### src/rtl/divider_seq_if.sv
// rtl/divider_seq_if.sv - start/busy/done operand and result bundle for divider_seq
interface divider_seq_if #(
  parameter int N = 4
);
  logic           start;
  logic [2*N-1:0] dd;
  logic [N-1:0]   dv;
  logic [N-1:0]   q;
  logic [N-1:0]   r;
  logic           busy;
  logic           done;
  logic           dbz;
  logic           ovf;

  modport master (output start, dd, dv, input q, r, busy, done, dbz, ovf);
  modport slave  (input start, dd, dv, output q, r, busy, done, dbz, ovf);
endinterface

### src/rtl/divider_seq.sv
// rtl/divider_seq.sv - sequential restoring divider, one quotient bit per clock
// Macro DIV_OVF_DETECT_EN enables the quotient-overflow early exit; otherwise ovf is tied 0.
module divider_seq #(
  parameter int N = 4
) (
  input  logic        clk,
  input  logic        clr,
  divider_seq_if.slave bus
);
  localparam int CW = $clog2(N + 1);

  typedef enum logic [1:0] {IDLE, CALC, DONE} state_t;

  state_t        state;
  logic [N:0]    rr;
  logic [N-1:0]  qq;
  logic [N-1:0]  dvr;
  logic [CW-1:0] cnt;
  logic [N-1:0]  q_reg;
  logic [N-1:0]  r_reg;
  logic          busy_reg;
  logic          done_reg;
  logic          dbz_reg;

  logic [N:0]    r_sh;
  logic [N+1:0]  diff;
  logic [N:0]    r_nx;
  logic [N-1:0]  q_nx;

  // Shift {R,Q} left, then trial-subtract; one extra sign bit keeps the compare exact.
  always_comb begin
    r_sh = {rr[N-1:0], qq[N-1]};
    diff = {1'b0, r_sh} - {2'b00, dvr};
    r_nx = r_sh;
    q_nx = {qq[N-2:0], 1'b0};
    if (!diff[N+1]) begin
      r_nx = diff[N:0];
      q_nx = {qq[N-2:0], 1'b1};
    end
  end

`ifdef DIV_OVF_DETECT_EN
  logic ovf_reg;
  assign bus.ovf = ovf_reg;
`else
  assign bus.ovf = 1'b0;
`endif

  assign bus.q    = q_reg;
  assign bus.r    = r_reg;
  assign bus.busy = busy_reg;
  assign bus.done = done_reg;
  assign bus.dbz  = dbz_reg;

  always_ff @(posedge clk or posedge clr) begin
    if (clr) begin
      state    <= IDLE;
      rr       <= '0;
      qq       <= '0;
      dvr      <= '0;
      cnt      <= '0;
      q_reg    <= '0;
      r_reg    <= '0;
      busy_reg <= 1'b0;
      done_reg <= 1'b0;
      dbz_reg  <= 1'b0;
`ifdef DIV_OVF_DETECT_EN
      ovf_reg  <= 1'b0;
`endif
    end else begin
      case (state)
        IDLE: begin
          done_reg <= 1'b0;
          if (bus.start) begin
            dvr     <= bus.dv;
            rr      <= {1'b0, bus.dd[2*N-1:N]};
            qq      <= bus.dd[N-1:0];
            dbz_reg <= 1'b0;
`ifdef DIV_OVF_DETECT_EN
            ovf_reg <= 1'b0;
`endif
            if (bus.dv == '0) begin
              state    <= DONE;
              done_reg <= 1'b1;
              q_reg    <= '1;
              r_reg    <= '0;
              dbz_reg  <= 1'b1;
`ifdef DIV_OVF_DETECT_EN
            end else if (bus.dd[2*N-1:N] >= bus.dv) begin
              state    <= DONE;
              done_reg <= 1'b1;
              q_reg    <= '1;
              r_reg    <= '0;
              ovf_reg  <= 1'b1;
`endif
            end else begin
              state    <= CALC;
              busy_reg <= 1'b1;
              cnt      <= CW'(N);
            end
          end
        end
        CALC: begin
          rr  <= r_nx;
          qq  <= q_nx;
          cnt <= cnt - 1'b1;
          if (cnt == CW'(1)) begin
            state    <= DONE;
            busy_reg <= 1'b0;
            done_reg <= 1'b1;
            q_reg    <= q_nx;
            r_reg    <= r_nx[N-1:0];
          end
        end
        DONE: begin
          done_reg <= 1'b0;
          state    <= IDLE;
        end
        default: state <= IDLE;
      endcase
    end
  end
endmodule

### src/flat_wrapper.sv
// flat-port wrapper written by rule: the top's interface ports become plain ports
module divider_seq_flat 
#(
  parameter int N = 4
)
  (clk, clr, bus_start, bus_dd, bus_dv, bus_q, bus_r, bus_busy, bus_done, bus_dbz, bus_ovf);
  divider_seq_if #(.N(N)) bus_i ();
  input  logic clk;
  input  logic clr;
  input wire logic [$bits(bus_i.start)-1:0] bus_start;
  input wire logic [$bits(bus_i.dd)-1:0] bus_dd;
  input wire logic [$bits(bus_i.dv)-1:0] bus_dv;
  output wire logic [$bits(bus_i.q)-1:0] bus_q;
  output wire logic [$bits(bus_i.r)-1:0] bus_r;
  output wire logic [$bits(bus_i.busy)-1:0] bus_busy;
  output wire logic [$bits(bus_i.done)-1:0] bus_done;
  output wire logic [$bits(bus_i.dbz)-1:0] bus_dbz;
  output wire logic [$bits(bus_i.ovf)-1:0] bus_ovf;
  assign bus_i.start = bus_start;
  assign bus_i.dd = bus_dd;
  assign bus_i.dv = bus_dv;
  assign bus_q = bus_i.q;
  assign bus_r = bus_i.r;
  assign bus_busy = bus_i.busy;
  assign bus_done = bus_i.done;
  assign bus_dbz = bus_i.dbz;
  assign bus_ovf = bus_i.ovf;
  divider_seq #(.N(N)) u_core (.clk(clk), .clr(clr), .bus(bus_i));
endmodule
### config.mk
export PLATFORM = ihp-sg13g2
export DESIGN_NAME = divider_seq_flat
export DESIGN_NICKNAME = d
export VERILOG_FILES = /design/src/rtl/divider_seq_if.sv /design/src/rtl/divider_seq.sv /design/src/flat_wrapper.sv
export SDC_FILE = /design/constraint.sdc
export NUM_CORES = 1
export LEC_CHECK = 0
export BUFFER_PORTS_ARGS = -buffer_cell sg13g2_buf_2
export CELL_PAD_IN_SITES_DETAIL_PLACEMENT = 1
export CELL_PAD_IN_SITES_GLOBAL_PLACEMENT = 1
export CORE_MARGIN = 20
export CORE_UTILIZATION = 40
export CTS_BUF_LIST = sg13g2_buf_16
export DETAILED_ROUTE_END_ITERATION = 10
export PLACE_DENSITY_LB_ADDON = 0.2
export SKIP_CTS_REPAIR_TIMING = 1
export SYNTH_ARGS = -nofsm -noshare
export SYNTH_HDL_FRONTEND = slang
export SYNTH_SLANG_ARGS = --single-unit
### constraint.sdc
create_clock -name clk -period 2.3 [get_ports clk]
set_input_delay 0.115 -clock clk [delete_from_list [all_inputs] [get_ports clk]]
set_output_delay 0.115 -clock clk [all_outputs]
set_load 0.005 [all_outputs]
**Word-level counts from Yosys, hierarchy flattened**

Cells that the tools add are included.

- $add $sub $neg: 2
- Equal/unequal tests: 7
- Muxes and demuxes: 29
- Reduce and logical (&&, ||, !) cells: 11

Operators by type and width:

| cell | count |
|---|---|
| two-way mux 4 bit | 9 |
| case mux 4 bit (2 select lines) | 4 |
| AND reduction 2 bit | 4 |
| AND reduction 4 bit | 2 |
| two-way mux 1 bit | 7 |
| two-way mux 2 bit | 3 |
| two-way mux 3 bit | 2 |
| case mux 3 bit (2 select lines) | 1 |
| subtractor 5 x 4 -> 6 bit | 1 |
| logical NOT 4 bit | 1 |
| != test 2 x 1 -> 1 bit (second input constant) | 2 |
| != test 2 bit (second input constant) | 2 |
| case mux 2 bit (2 select lines) | 1 |
| == test 3 x 1 -> 1 bit (second input constant) | 1 |
| case mux 1 bit (3 select lines) | 1 |
| AND reduction 3 bit | 1 |
| nonzero test 3 bit | 1 |
| subtractor 3 x 1 -> 3 bit (second input constant) | 1 |
| == test 2 x 1 -> 1 bit (second input constant) | 1 |
| == test 2 bit (second input constant) | 1 |
| logical NOT 2 bit | 1 |
| case mux 1 bit (2 select lines) | 1 |
| nonzero test 2 bit | 1 |

- Register bits after elaboration: 28
- Word-level logic and storage cells: 59

**Logic depth before layout (Yosys ltp)**

Gate-level depths: netlist (run 1).

- Depth in word-level cells: 4
- Depth in mapped cells: 6

**Least setup slack after synthesis (run 1)**

No wires, ideal clock.

- Kind: flip-flop to flip-flop
- Start: reg u_core.rr[0]
- End: reg u_core.rr[1]
- Setup time: 0.127 ns
- Arrival time: 0.833 ns
- Path slack: 1.340 ns
- Cell stages (with the launch flop): 7
- Path buffers: 1
- Clock period less this slack: 0.960 ns
- Cells stage by stage: dfrbpq_1 -> nor2b_2 -> a21oi_2 -> a221oi_1 -> buf_4 -> a21o_1 -> nand3_1

- Longest elaborated chain between the ends: 3

Ends and longest elaborated chain:

| item | RTL line | RTL |
|---|---|---|
| from (decl) | divider_seq.sv:15 | `logic [N:0] rr;` |
| from (signal assigned) | divider_seq.sv:76 | `rr <= {1'b0, bus.dd[2*N-1:N]};` |
| from (signal assigned) | divider_seq.sv:104 | `rr <= r_nx;` |
| subtractor 5 x 4 -> 6 bit | divider_seq.sv:33 | `diff = {1'b0, r_sh} - {2'b00, dvr};` |
| two-way mux 4 bit (*) | divider_seq.sv:36 | `if (!diff[N+1]) begin` |
| case mux 4 bit (2 select lines) (*) | divider_seq.sv:71 | `case (state)` |

Mark *: on every way between the ends. The rest lies on a longest branch, timed or not.
A chain may end at the register's enable or synchronous reset.

**Final worst setup path (run 1)**

- Start: reg u_core.state[0]
- End: reg u_core.r_reg[0] (netlist: u_core.bus.r[0])

- Longest elaborated chain between the ends: 3

Ends and longest elaborated chain:

| item | RTL line | RTL |
|---|---|---|
| from (decl) | divider_seq.sv:14 | `state_t state;` |
| from (signal assigned) | divider_seq.sv:57 | `state <= IDLE;` |
| from (signal assigned) | divider_seq.sv:83 | `state <= DONE;` |
| from (signal assigned) | divider_seq.sv:97 | `state <= CALC;` |
| == test 2 x 1 -> 1 bit / logical NOT 2 bit (equally long branches) | divider_seq.sv:71 |  |
| != test 2 x 1 -> 1 bit (no source line) (tied with other cells) | -- |  |
| AND reduction 4 bit (no source line) | -- |  |
| to (signal assigned) | divider_seq.sv:112 | `r_reg <= r_nx[N-1:0];` |
| to (decl) | divider_seq.sv:20 | `logic [N-1:0] r_reg;` |

Several ways; a longest one is shown, not always the timed one.

==> results of run 1 <==
==> worst paths after layout <==
check | depth (start not counted) | slack, ns | start | to
max reg2reg | 6 | 1.02 | u_core.state[0]$_DFFE_PP0P_ | u_core.bus.r[0]$_DFFE_PP0P_
max | 6 | 1.02 | u_core.state[0]$_DFFE_PP0P_ | u_core.bus.r[0]$_DFFE_PP0P_
min in group asynchronous | 2 | 0.22 | clr | u_core.cnt[0]$_DFFE_PP0P_
min | 3 | 0.17 | bus_dv[3] | u_core.dvr[3]$_DFFE_PP0P_
min reg2reg | 2 | 0.28 | u_core.bus.r[3]$_DFFE_PP0P_ | u_core.bus.r[3]$_DFFE_PP0P_
max in group asynchronous | 4 | 1.58 | clr | u_core.bus.r[0]$_DFFE_PP0P_
==> cell usage in the layout (no fill, tap or decap) <==
cell type	Yosys	layout
nand2_1	15	15
buf_2	2	25
and4_1	1	1
and2_1	3	3
nand3_1	11	11
nor4_1	2	2
a21o_1	6	6
nor2_1	6	6
nor2b_1	1	1
a221oi_1	3	3
tielo	1	1
a21oi_2	3	3
dfrbpq_1	28	28
or4_1	1	1
buf_16	0	5
nand3b_1	2	2
xnor2_1	5	5
a22oi_1	8	8
a21oi_1	2	2
nor4_2	1	1
nand2b_2	2	2
nand4_1	5	5
inv_1	11	11
o21ai_1	21	21
nor2b_2	4	4
buf_1	1	10
nand2b_1	5	5
mux2_1	4	4
nor3_1	4	4
==> power by group through the flow <==
stage / Clock [mW] / Sequential, mW / Combinational [mW]
6_report: 0.447 / 1.13 / 0.699
5_1_grt: 0.471 / 1.15 / 0.782
4_1_cts: 0.454 / 1.12 / 0.704
3_5_place_dp: 0 / 1.13 / 0.698
3_3_place_gp: 0 / 1.12 / 0.678
2_1_floorplan: 0 / 1.09 / 0.535
==> through the flow <==
step | setup slack (ns) | cells
floorplan | 1.340 | 162
global placement | 1.054 | 190
detailed placement | 1.043 | 190
CTS | 1.037 | 195
global route | 0.9056 | 195
finish | 1.023 | 195
==> cell families after synthesis <==
logic type	count (synthesis)	share of synthesized area, %
flops	28	50.10
compound gates	43	16.76
mux	4	2.651
other cells	1	0.2651
simple gates	63	22.00
xor+xnor	5	2.651
buf+inv	18	5.567
==> critical path: cells and delay by family (launching register included) <==
kind | cells | cell delay (ns)
simple gates | 3 | 0.34
compound gates | 1 | 0.13
flops | 1 | 0.28
buf+inv | 2 | 0.40
==> cell type report <==
class	count	share of cell area, %
Clock buffer	5	7.151
Inverter	11	1.888
Multi-Input combinational cell	115	38.04
Sequential cell	28	43.25
Tie cell	1	0.2288
Timing Repair Buffer	35	9.439
==> metal layers <==
layer   routed length [um]  GRT usage (%)  vias to the layer above
Metal1                   -              -                      662
Metal2                2876          12.92                      642
Metal3                2601          8.337                       22
Metal5                   0              0                        -
Metal4                  87        0.09271                        0
==> flow_summary.yaml, run 1 <==
global_route:
  grt_overflow: 0
  first_global_vias: 1393
  antenna_found_initial: 0
  grt_use_total_pct: 5.193
  grt_pass1_wl_um: 8956
  grt_max_degree: 9
final_layout:
  drive_gt1_share_pct: 20.51
  fin_area_mm2: 0.003172
  final.fill_count: 448
  area_delta_synth_final_pct: 15.84
  fin_nets: 212
  diodes: 0
  multi_input_area_mm2: 0.001207
  utilization_pct: 48.39
  regArea_mm2: 0.001372
clock_tree:
  cts.clk_slew.worst_paths_ns: 0.02
  htree_num_levels: 2
  cts_tree: "built"
  cts.sinks: 28
  clockBufferDepth: 2
  root_buffer: "buf_16"
  numCtsBuffers: 5
  insertion_delay_ns: 0.14
setup_path:
  cp_cell_sequence: "buf_1, nand3_1, a21oi_2, buf_1, nand4_1, nand3_1"
  crit_path_start_kind: "flop"
  cp_max_fo: 8
  cp-end-kind: "flop"
  cpPeakStageDelay_ns: 0.28
  critical_path_arrival_ns: 1.29
  cp.required_ns: 2.31
  cp_slowest_cell: "dfrbpq_1"
  crit_type: "reg -> reg"
power_and_ir_drop:
  p_total_mw: 2.271
  switching_power_mw: 0.6574
  peakVddDrop_v: 0.003170
  intPower_mw: 1.613
  clkPwrFrac_pct: 19.7
  p_seq_share_pct: 49.6
  power_density_mw_per_mm2: 715.9
  combPwrFrac_pct: 30.8
  leakagePower_nw: 212.6
  switching_share_pct: 28.95
logic_synthesis:
  synth_area_per_cell_um2: 16.90
  yosys.area.top_type: "dfrbpq_1"
  yosysTopAreaCellShare_pct: 50.10
  syn_inst: 162
  synth_area_mm2: 0.002738
  synth_ff_type: "dfrbpq_1"
  yosys_register_bits: 28
  ys.warnings.count: 1
  syn-num-nets: 177
  ys_seq_area_share_pct: 50.10
  synth_common_cells: "dfrbpq_1, o21ai_1, nand2_1"
  yosysMostFrequentCell: "dfrbpq_1"
  yosys-top-cells-area: "dfrbpq_1, o21ai_1, nand2_1"
  synthDistinctLibCells: 30
die:
  start_util_pct: 41.78
  fp.dieW_um: 122.7
  die_h_um: 122.7
  dieArea_mm2: 0.01506
  row_count: 21
  tap_cells: 0
  coreArea_mm2: 0.006554
  num_io_pins: 27
job:
  drv_cap: 0
route:
  route.antenna.remaining_nets: 0
  post_drt_wl_per_cell_um: 28.54
  drc: 0
  vias_per_cell: 6.800
  dr_total_vias: 1326
  drtIter0Drc: 50
  wl_um: 5566
  first_pass_iters: 4
timing:
  finalHoldViolCount: 0
  clock.fmax_mhz: 783.1
  worst_clock_skew_ns: 0.002483
  timing.final.crit_share_pct: 55.52
  period_minus_slack_ns: 1.277
  whs_ns: 0.1661
  fin_tns_setup_ns: 0
  worstMarginPinSlew_ns: 0.4921
  final_max_slew_viol_count: 0
  setup_viol: 0
  slew_headroom_pct: 80.38
  rsz0062_at_grt: "false"
  drv_fanout: 0
placed_design:
  place.gp.congestion: 0.4924
  dp_hpwl_um: 4295
  place_area_mm2: 0.002945
  io_buffers: 25
worst_hold_path:
  hold_class: "in -> reg"
status:
  status: "finished, final reports clean"
Note: power is estimated with default switching activity, not from simulation.
==> inputs of run 2 (changes only) <==
- ABC_AREA: default -> 1
- clock period: 2.3 -> 1.19 ns (I/O delays scaled with it)
==> run 2 against run 1 <==
  * Total power grew 93%
  * Register-to-register slack got worse by 1.0 ns
  * Synthesized cell count decreased by 3.7%
  * Wire length is 9.2% lower
  * Die area is 6.1% lower
  * Critical path type unchanged
  * Critical endpoint is now u_core.rr[3]$_DFFE_PP0P_
==> flow_summary.yaml, run 2 <==
setup_path:
  cpMostUsedCell: "nand2_2"
  cp_slowest_cell: "dfrbpq_1"
  reg2reg_to: "u_core.rr[3]$_DFFE_PP0P_"
  cp_cell_sequence: "inv_2, nor2_2, o21ai_1, nand2_1, nand2_2, nand2_2, nand2_2, nor2_2, nand2_1, o21ai_1, nor2b_1, nor2_1"
  crit_type: "reg -> reg"
  cpPeakStageDelay_ns: 0.18
  reg2reg_from: "u_core.dvr[1]$_DFFE_PP0P_"
  startpoint: "u_core.dvr[1]$_DFFE_PP0P_"
  rr_worst_depth: 12
  cp_max_fo: 5
  crit_path_start_kind: "flop"
  critical_path_arrival_ns: 1.18
  reg2reg_slack_ns: 0.02
  cp-end-kind: "flop"
  cp.required_ns: 1.20
timing:
  period_minus_slack_ns: 1.170
  worst_clock_skew_ns: 0.0006568
  worstMarginPinSlew_ns: 0.2671
  rsz0062_at_grt: "true"
  timing.final.crit_share_pct: 98.29
  slew_headroom_pct: 89.35
  final_max_slew_viol_count: 0
  clock.fmax_mhz: 855.0
  finalHoldViolCount: 0
  post-route-worst-setup-slack_ns: 0.02037
  drv_fanout: 0
  setup_viol: 0
route:
  post_drt_wl_per_cell_um: 25.02
  wl_metal2_um: 2922
  route.antenna.remaining_nets: 0
  metal3_length_um: 2098
  drc: 0
  vias_per_cell: 5.683
  dr_total_vias: 1148
  metal4_length_um: 33
  wl_um: 5054
  first_pass_iters: 4
  drtIter0Drc: 58
global_route:
  grt_pass1_wl_um: 7848
  antenna_found_initial: 0
  grt_overflow: 0
  grt_max_degree: 9
  first_global_vias: 1213
  grt_use_total_pct: 5.052
die:
  row_count: 20
  num_io_pins: 27
  fp.dieW_um: 118.9
  tap_cells: 0
  coreArea_mm2: 0.005951
  dieArea_mm2: 0.01415
  start_util_pct: 41.89
  die_h_um: 118.9
logic_synthesis:
  synth_ff_type: "dfrbpq_1"
  yosysMostFrequentCell: "dfrbpq_1"
  synth_area_mm2: 0.002493
  syn_inst: 156
  synthDistinctLibCells: 22
  syn-num-nets: 171
  yosys-top-cells-area: "dfrbpq_1, a21oi_1, nand2_1"
  synth-xor-area-share_pct: 3.494
  synthSimpleGateAreaFrac_pct: 20.89
  synth_common_cells: "dfrbpq_1, nand2_1, a21oi_1"
  synth_compound_area_share_pct: 11.35
  muxShareOfSynthArea_pct: 2.911
  yosys.area.top_type: "dfrbpq_1"
  yosysTopAreaCellShare_pct: 55.02
  ys.warnings.count: 1
  ys_seq_area_share_pct: 55.02
  synth_area_per_cell_um2: 15.98
  synth_comb_area_leader: "simple AND/OR/NAND/NOR gates"
  yosys_register_bits: 28
worst_hold_path:
  hold_class: "in -> reg"
  min-delay-start: "bus_dv[0]"
  worst_hold_path.endpoint: "u_core.dvr[0]$_DFFE_PP0P_"
  hold_depth: 3
clock_tree:
  cts.sinks: 28
  numCtsBuffers: 5
  cts.clk_slew.worst_paths_ns: 0.02
  htree_num_levels: 2
  insertion_delay_ns: 0.13
  root_buffer: "buf_16"
  cts_tree: "built"
  clockBufferDepth: 2
status:
  status: "finished, final reports clean"
final_layout:
  area_delta_synth_final_pct: 23.36
  diodes: 0
  final_cell_mix: "buf_2, dfrbpq_1, a21oi_1, nand2_1"
  drive_gt1_share_pct: 24.26
  fin_area_mm2: 0.003075
  fin_nets: 219
placed_design:
  dp_slack_ns: -0.03286
  io_buffers: 25
  dp_hpwl_um: 4027
  place_area_mm2: 0.002794
  place.gp.congestion: 0.4919
job:
  drv_cap: 0
power_and_ir_drop:
  leakagePower_nw: 179.2
  power_density_mw_per_mm2: 1428
  peakVddDrop_v: 0.008037
[run 2: metrics by stage]
| step | hold WS, ns | power, mW | setup TNS (ns) | util, % | std cells |
|---|---|---|---|---|---|
| global route | 0.1129 | 4.637 | -0.2965 | 51.68 | 202 |
| finish | 0.1091 | 4.391 | 0 | 51.68 | 202 |
| detailed placement | 0.2478 | 3.446 | -0.04232 | 46.95 | 191 |
| floorplan | 0.1736 | 2.961 | 0 | - | 156 |
| CTS | 0.1050 | 4.339 | -0.1197 | 50.76 | 196 |
| global placement | 0.2439 | 3.362 | 0 | 46.95 | 191 |
[run 2: area by class of cell]
class | instances | area (um2)
fill | 405 | 2876
sequential | 28 | 1375
multi-input combinational | 103 | 970.7
timing repair buffer | 43 | 359.3
clock buffer | 5 | 226.8
inverter | 22 | 136.1
tie | 1 | 7.258
[run 2: logic make-up after synthesis]
kind of cell	after synthesis
DFF	28
and+or+nand+nor	62
muxes	4
AOI/OAI and AO/OA	31
xor gates and xnor gates	6
other	1
buffers and inverters	24
[run 2: metal layers]
| metal | part of all wire (%) | GRT usage [%] |
|---|---|---|
| Metal2 | 58 | 13.71 |
| Metal4 | 0.65 | 0 |
| Metal5 | 0 | 0 |
| Metal3 | 42 | 7.343 |
[run 2: how the worst max path moves through the flow]
stage                                        to  slack (ns)  depth (start not counted)
floorplan              u_core.rr[3]$_DFFE_PP0P_        0.19                         12
global placement    u_core.bus.r[3]$_DFFE_PP0P_        0.07                         12
global route           u_core.rr[3]$_DFFE_PP0P_       -0.06                         12
finish                 u_core.rr[3]$_DFFE_PP0P_        0.02                         12
CTS                    u_core.rr[3]$_DFFE_PP0P_       -0.04                         12
detailed placement     u_core.rr[3]$_DFFE_PP0P_       -0.03                         12
[run 2: power breakdown]
part / internal [mW] / switching (mW) / total [mW]
logic: 0.625 / 0.868 / 1.49
clock network: 0.612 / 0.259 / 0.871
registers: 1.86 / 0.172 / 2.03
total: 3.09 / 1.30 / 4.39
[run 2: worst max-delay path: cells and delay by family, from the launching register on]
| kind | cells | cell delay, ns |
|---|---|---|
| and+or+nand+nor | 9 | 0.63 |
| AOI/OAI and AO/OA | 2 | 0.18 |
| buffers and inverters | 1 | 0.04 |
| DFF | 1 | 0.18 |
==> inputs of run 3 (changes only) <==
- CORE_UTILIZATION: 40 -> 43
- RECOVER_POWER: default -> 100
- SLEW_MARGIN: default -> 15
==> run 3 against run 2 <==
  * Sequential share of layout area shrank 0.37 points
  * Clock power is essentially flat
  * Setup slack gained 0.032 ns
  * Largest power group unchanged
  * Fmax grew 2.8%
  * Critical path type unchanged
  * Critical path depth is the same
==> flow_summary.yaml, run 3 (synthesis results as in run 2) <==
final_layout:
  final.fill_count: 384
  drive_gt1_share_pct: 18.45
  utilization_pct: 56.93
  fin_nets: 223
  area_delta_synth_final_pct: 24.38
  final_common_cell: "buf_1"
  final_cell_mix: "buf_1, dfrbpq_1, nand2_1, a21oi_1, inv_1"
  multi_input_area_um2: 972.5
  regArea_mm2: 0.001375
  diodes: 0
  fin_area_mm2: 0.003101
route:
  dr_total_vias: 1162
  post_drt_wl_per_cell_um: 24.03
  wl_metal2_um: 2627
  drc: 0
  route.antenna.remaining_nets: 0
  wl_um: 4950
  drtIter0Drc: 47
  metal4_length_um: 39
  first_pass_iters: 3
  vias_per_cell: 5.641
  metal3_length_um: 2282
placed_design:
  place.gp.congestion: 0.5146
  io_buffers: 25
  dp_hpwl_um: 3901
  place_area_mm2: 0.002816
  dp_slack_ns: 0.01465
timing:
  post-route-worst-setup-slack_ns: 0.05220
  worstMarginPinSlew_ns: 0.2603
  slew_headroom_pct: 89.62
  period_minus_slack_ns: 1.138
  rsz0062_at_grt: "true"
  timing.final.crit_share_pct: 95.61
  finalHoldViolCount: 0
  clock.fmax_mhz: 878.9
  final_max_slew_viol_count: 0
  setup_viol: 0
  drv_fanout: 0
  worst_clock_skew_ns: 0.001000
  whs_ns: 0.1108
  fin_tns_setup_ns: 0
setup_path:
  startpoint: "u_core.dvr[0]$_DFFE_PP0P_"
  critical_path_arrival_ns: 1.15
  cp-end-kind: "flop"
  cp.required_ns: 1.20
  crit_path_start_kind: "flop"
  cp_cell_sequence: "inv_4, nor2_2, o21ai_1, nand2_1, nand2_2, nand2_2, nand2_2, nor2_2, nand2_1, nand2_1, nand2_1, o21ai_1"
  cp_max_fo: 5
  reg2reg_from: "u_core.dvr[0]$_DFFE_PP0P_"
  cpMostUsedCell: "nand2_1"
  cpPeakStageDelay_ns: 0.20
  crit_type: "reg -> reg"
  cp_slowest_cell: "dfrbpq_2"
clock_tree:
  root_buffer: "buf_16"
  insertion_delay_ns: 0.14
  htree_num_levels: 2
  cts_tree: "built"
  cts.sinks: 28
  cts.clk_slew.worst_paths_ns: 0.02
  clockBufferDepth: 2
  numCtsBuffers: 5
power_and_ir_drop:
  leakagePower_nw: 143.4
  clkPwrFrac_pct: 19.8
  peakVddDrop_v: 0.008611
  intPower_mw: 3.105
  combPwrFrac_pct: 34.0
  p_seq_share_pct: 46.2
  switching_power_mw: 1.281
  switching_share_pct: 29.21
  power_density_mw_per_mm2: 1414
status:
  status: "finished, final reports clean"
global_route:
  grt_overflow: 0
  grt_use_total_pct: 5.324
  first_global_vias: 1269
  grt_max_degree: 9
  antenna_found_initial: 0
  grt_pass1_wl_um: 7984
die:
  start_util_pct: 45.77
  fp.dieW_um: 116.1
  num_io_pins: 27
  row_count: 19
  dieArea_mm2: 0.01349
  coreArea_mm2: 0.005447
  tap_cells: 0
  die_h_um: 116.1
worst_hold_path:
  min-delay-start: "bus_dv[0]"
  hold_class: "in -> reg"
job:
  drv_cap: 0
## run 3: changes by cell type in the layout (fill, tap and decap cells not counted)
cell	delta
buf_1	+15
buf_2	-12
a21oi_1	-1
a21oi_2	+1
buf_8	+1
nand2_1	+1
nand2_2	-1
## run 3: final timing paths
path | cells after the start | end | slack, ns
setup / recovery | 12 | u_core.bus.r[2]$_DFFE_PP0P_ | 0.05
hold / removal | 3 | u_core.dvr[0]$_DFFE_PP0P_ | 0.11
setup reg to reg | 12 | u_core.bus.r[2]$_DFFE_PP0P_ | 0.05
hold reg to reg | 2 | u_core.bus.r[1]$_DFFE_PP0P_ | 0.29
max in group asynchronous | 3 | u_core.rr[3]$_DFFE_PP0P_ | 0.66
min in group asynchronous | 2 | u_core.bus.dbz$_DFFE_PP0P_ | 0.21
## run 3: power by group through the flow
| stage | Combinational (mW) | Sequential (mW) | Clock [mW] |
|---|---|---|---|
| floorplan | 0.971 | 1.99 | 0 |
| global placement | 1.37 | 2.02 | 0 |
| detailed placement | 1.43 | 2.03 | 0 |
| CTS | 1.45 | 2.02 | 0.886 |
| global route | 1.69 | 2.07 | 0.919 |
| finish | 1.49 | 2.03 | 0.868 |
## run 3: layout make-up
cell class	instances	share of cell area, %
tie	1	0.2341
timing repair buffer	47	12.35
multi-input combinational	103	31.36
inverter	22	4.389
clock buffer	5	7.314
sequential	28	44.35
## run 3: routing by layer
layer | vias up | share of wire [%] | track usage [%]
Metal1 | 622 | - | -
Metal3 | 8 | 46 | 8.724
Metal5 | - | 0 | 0
Metal4 | 0 | 0.79 | 0
Metal2 | 532 | 53 | 13.10
## run 3: per-stage QoR
stage | cells | power, mW
6_report | 206 | 4.386
5_1_grt | 206 | 4.673
4_1_cts | 197 | 4.358
3_5_place_dp | 192 | 3.460
3_3_place_gp | 192 | 3.390
2_1_floorplan | 156 | 2.961
## run 3: critical path, delay by kind of cell (launching register included)
| family | cells | cell delay, ns |
|---|---|---|
| and+or+nand+nor | 9 | 0.64 |
| AOI/OAI and AO/OA | 2 | 0.14 |
| DFF | 1 | 0.20 |
| buffers and inverters | 1 | 0.03 |
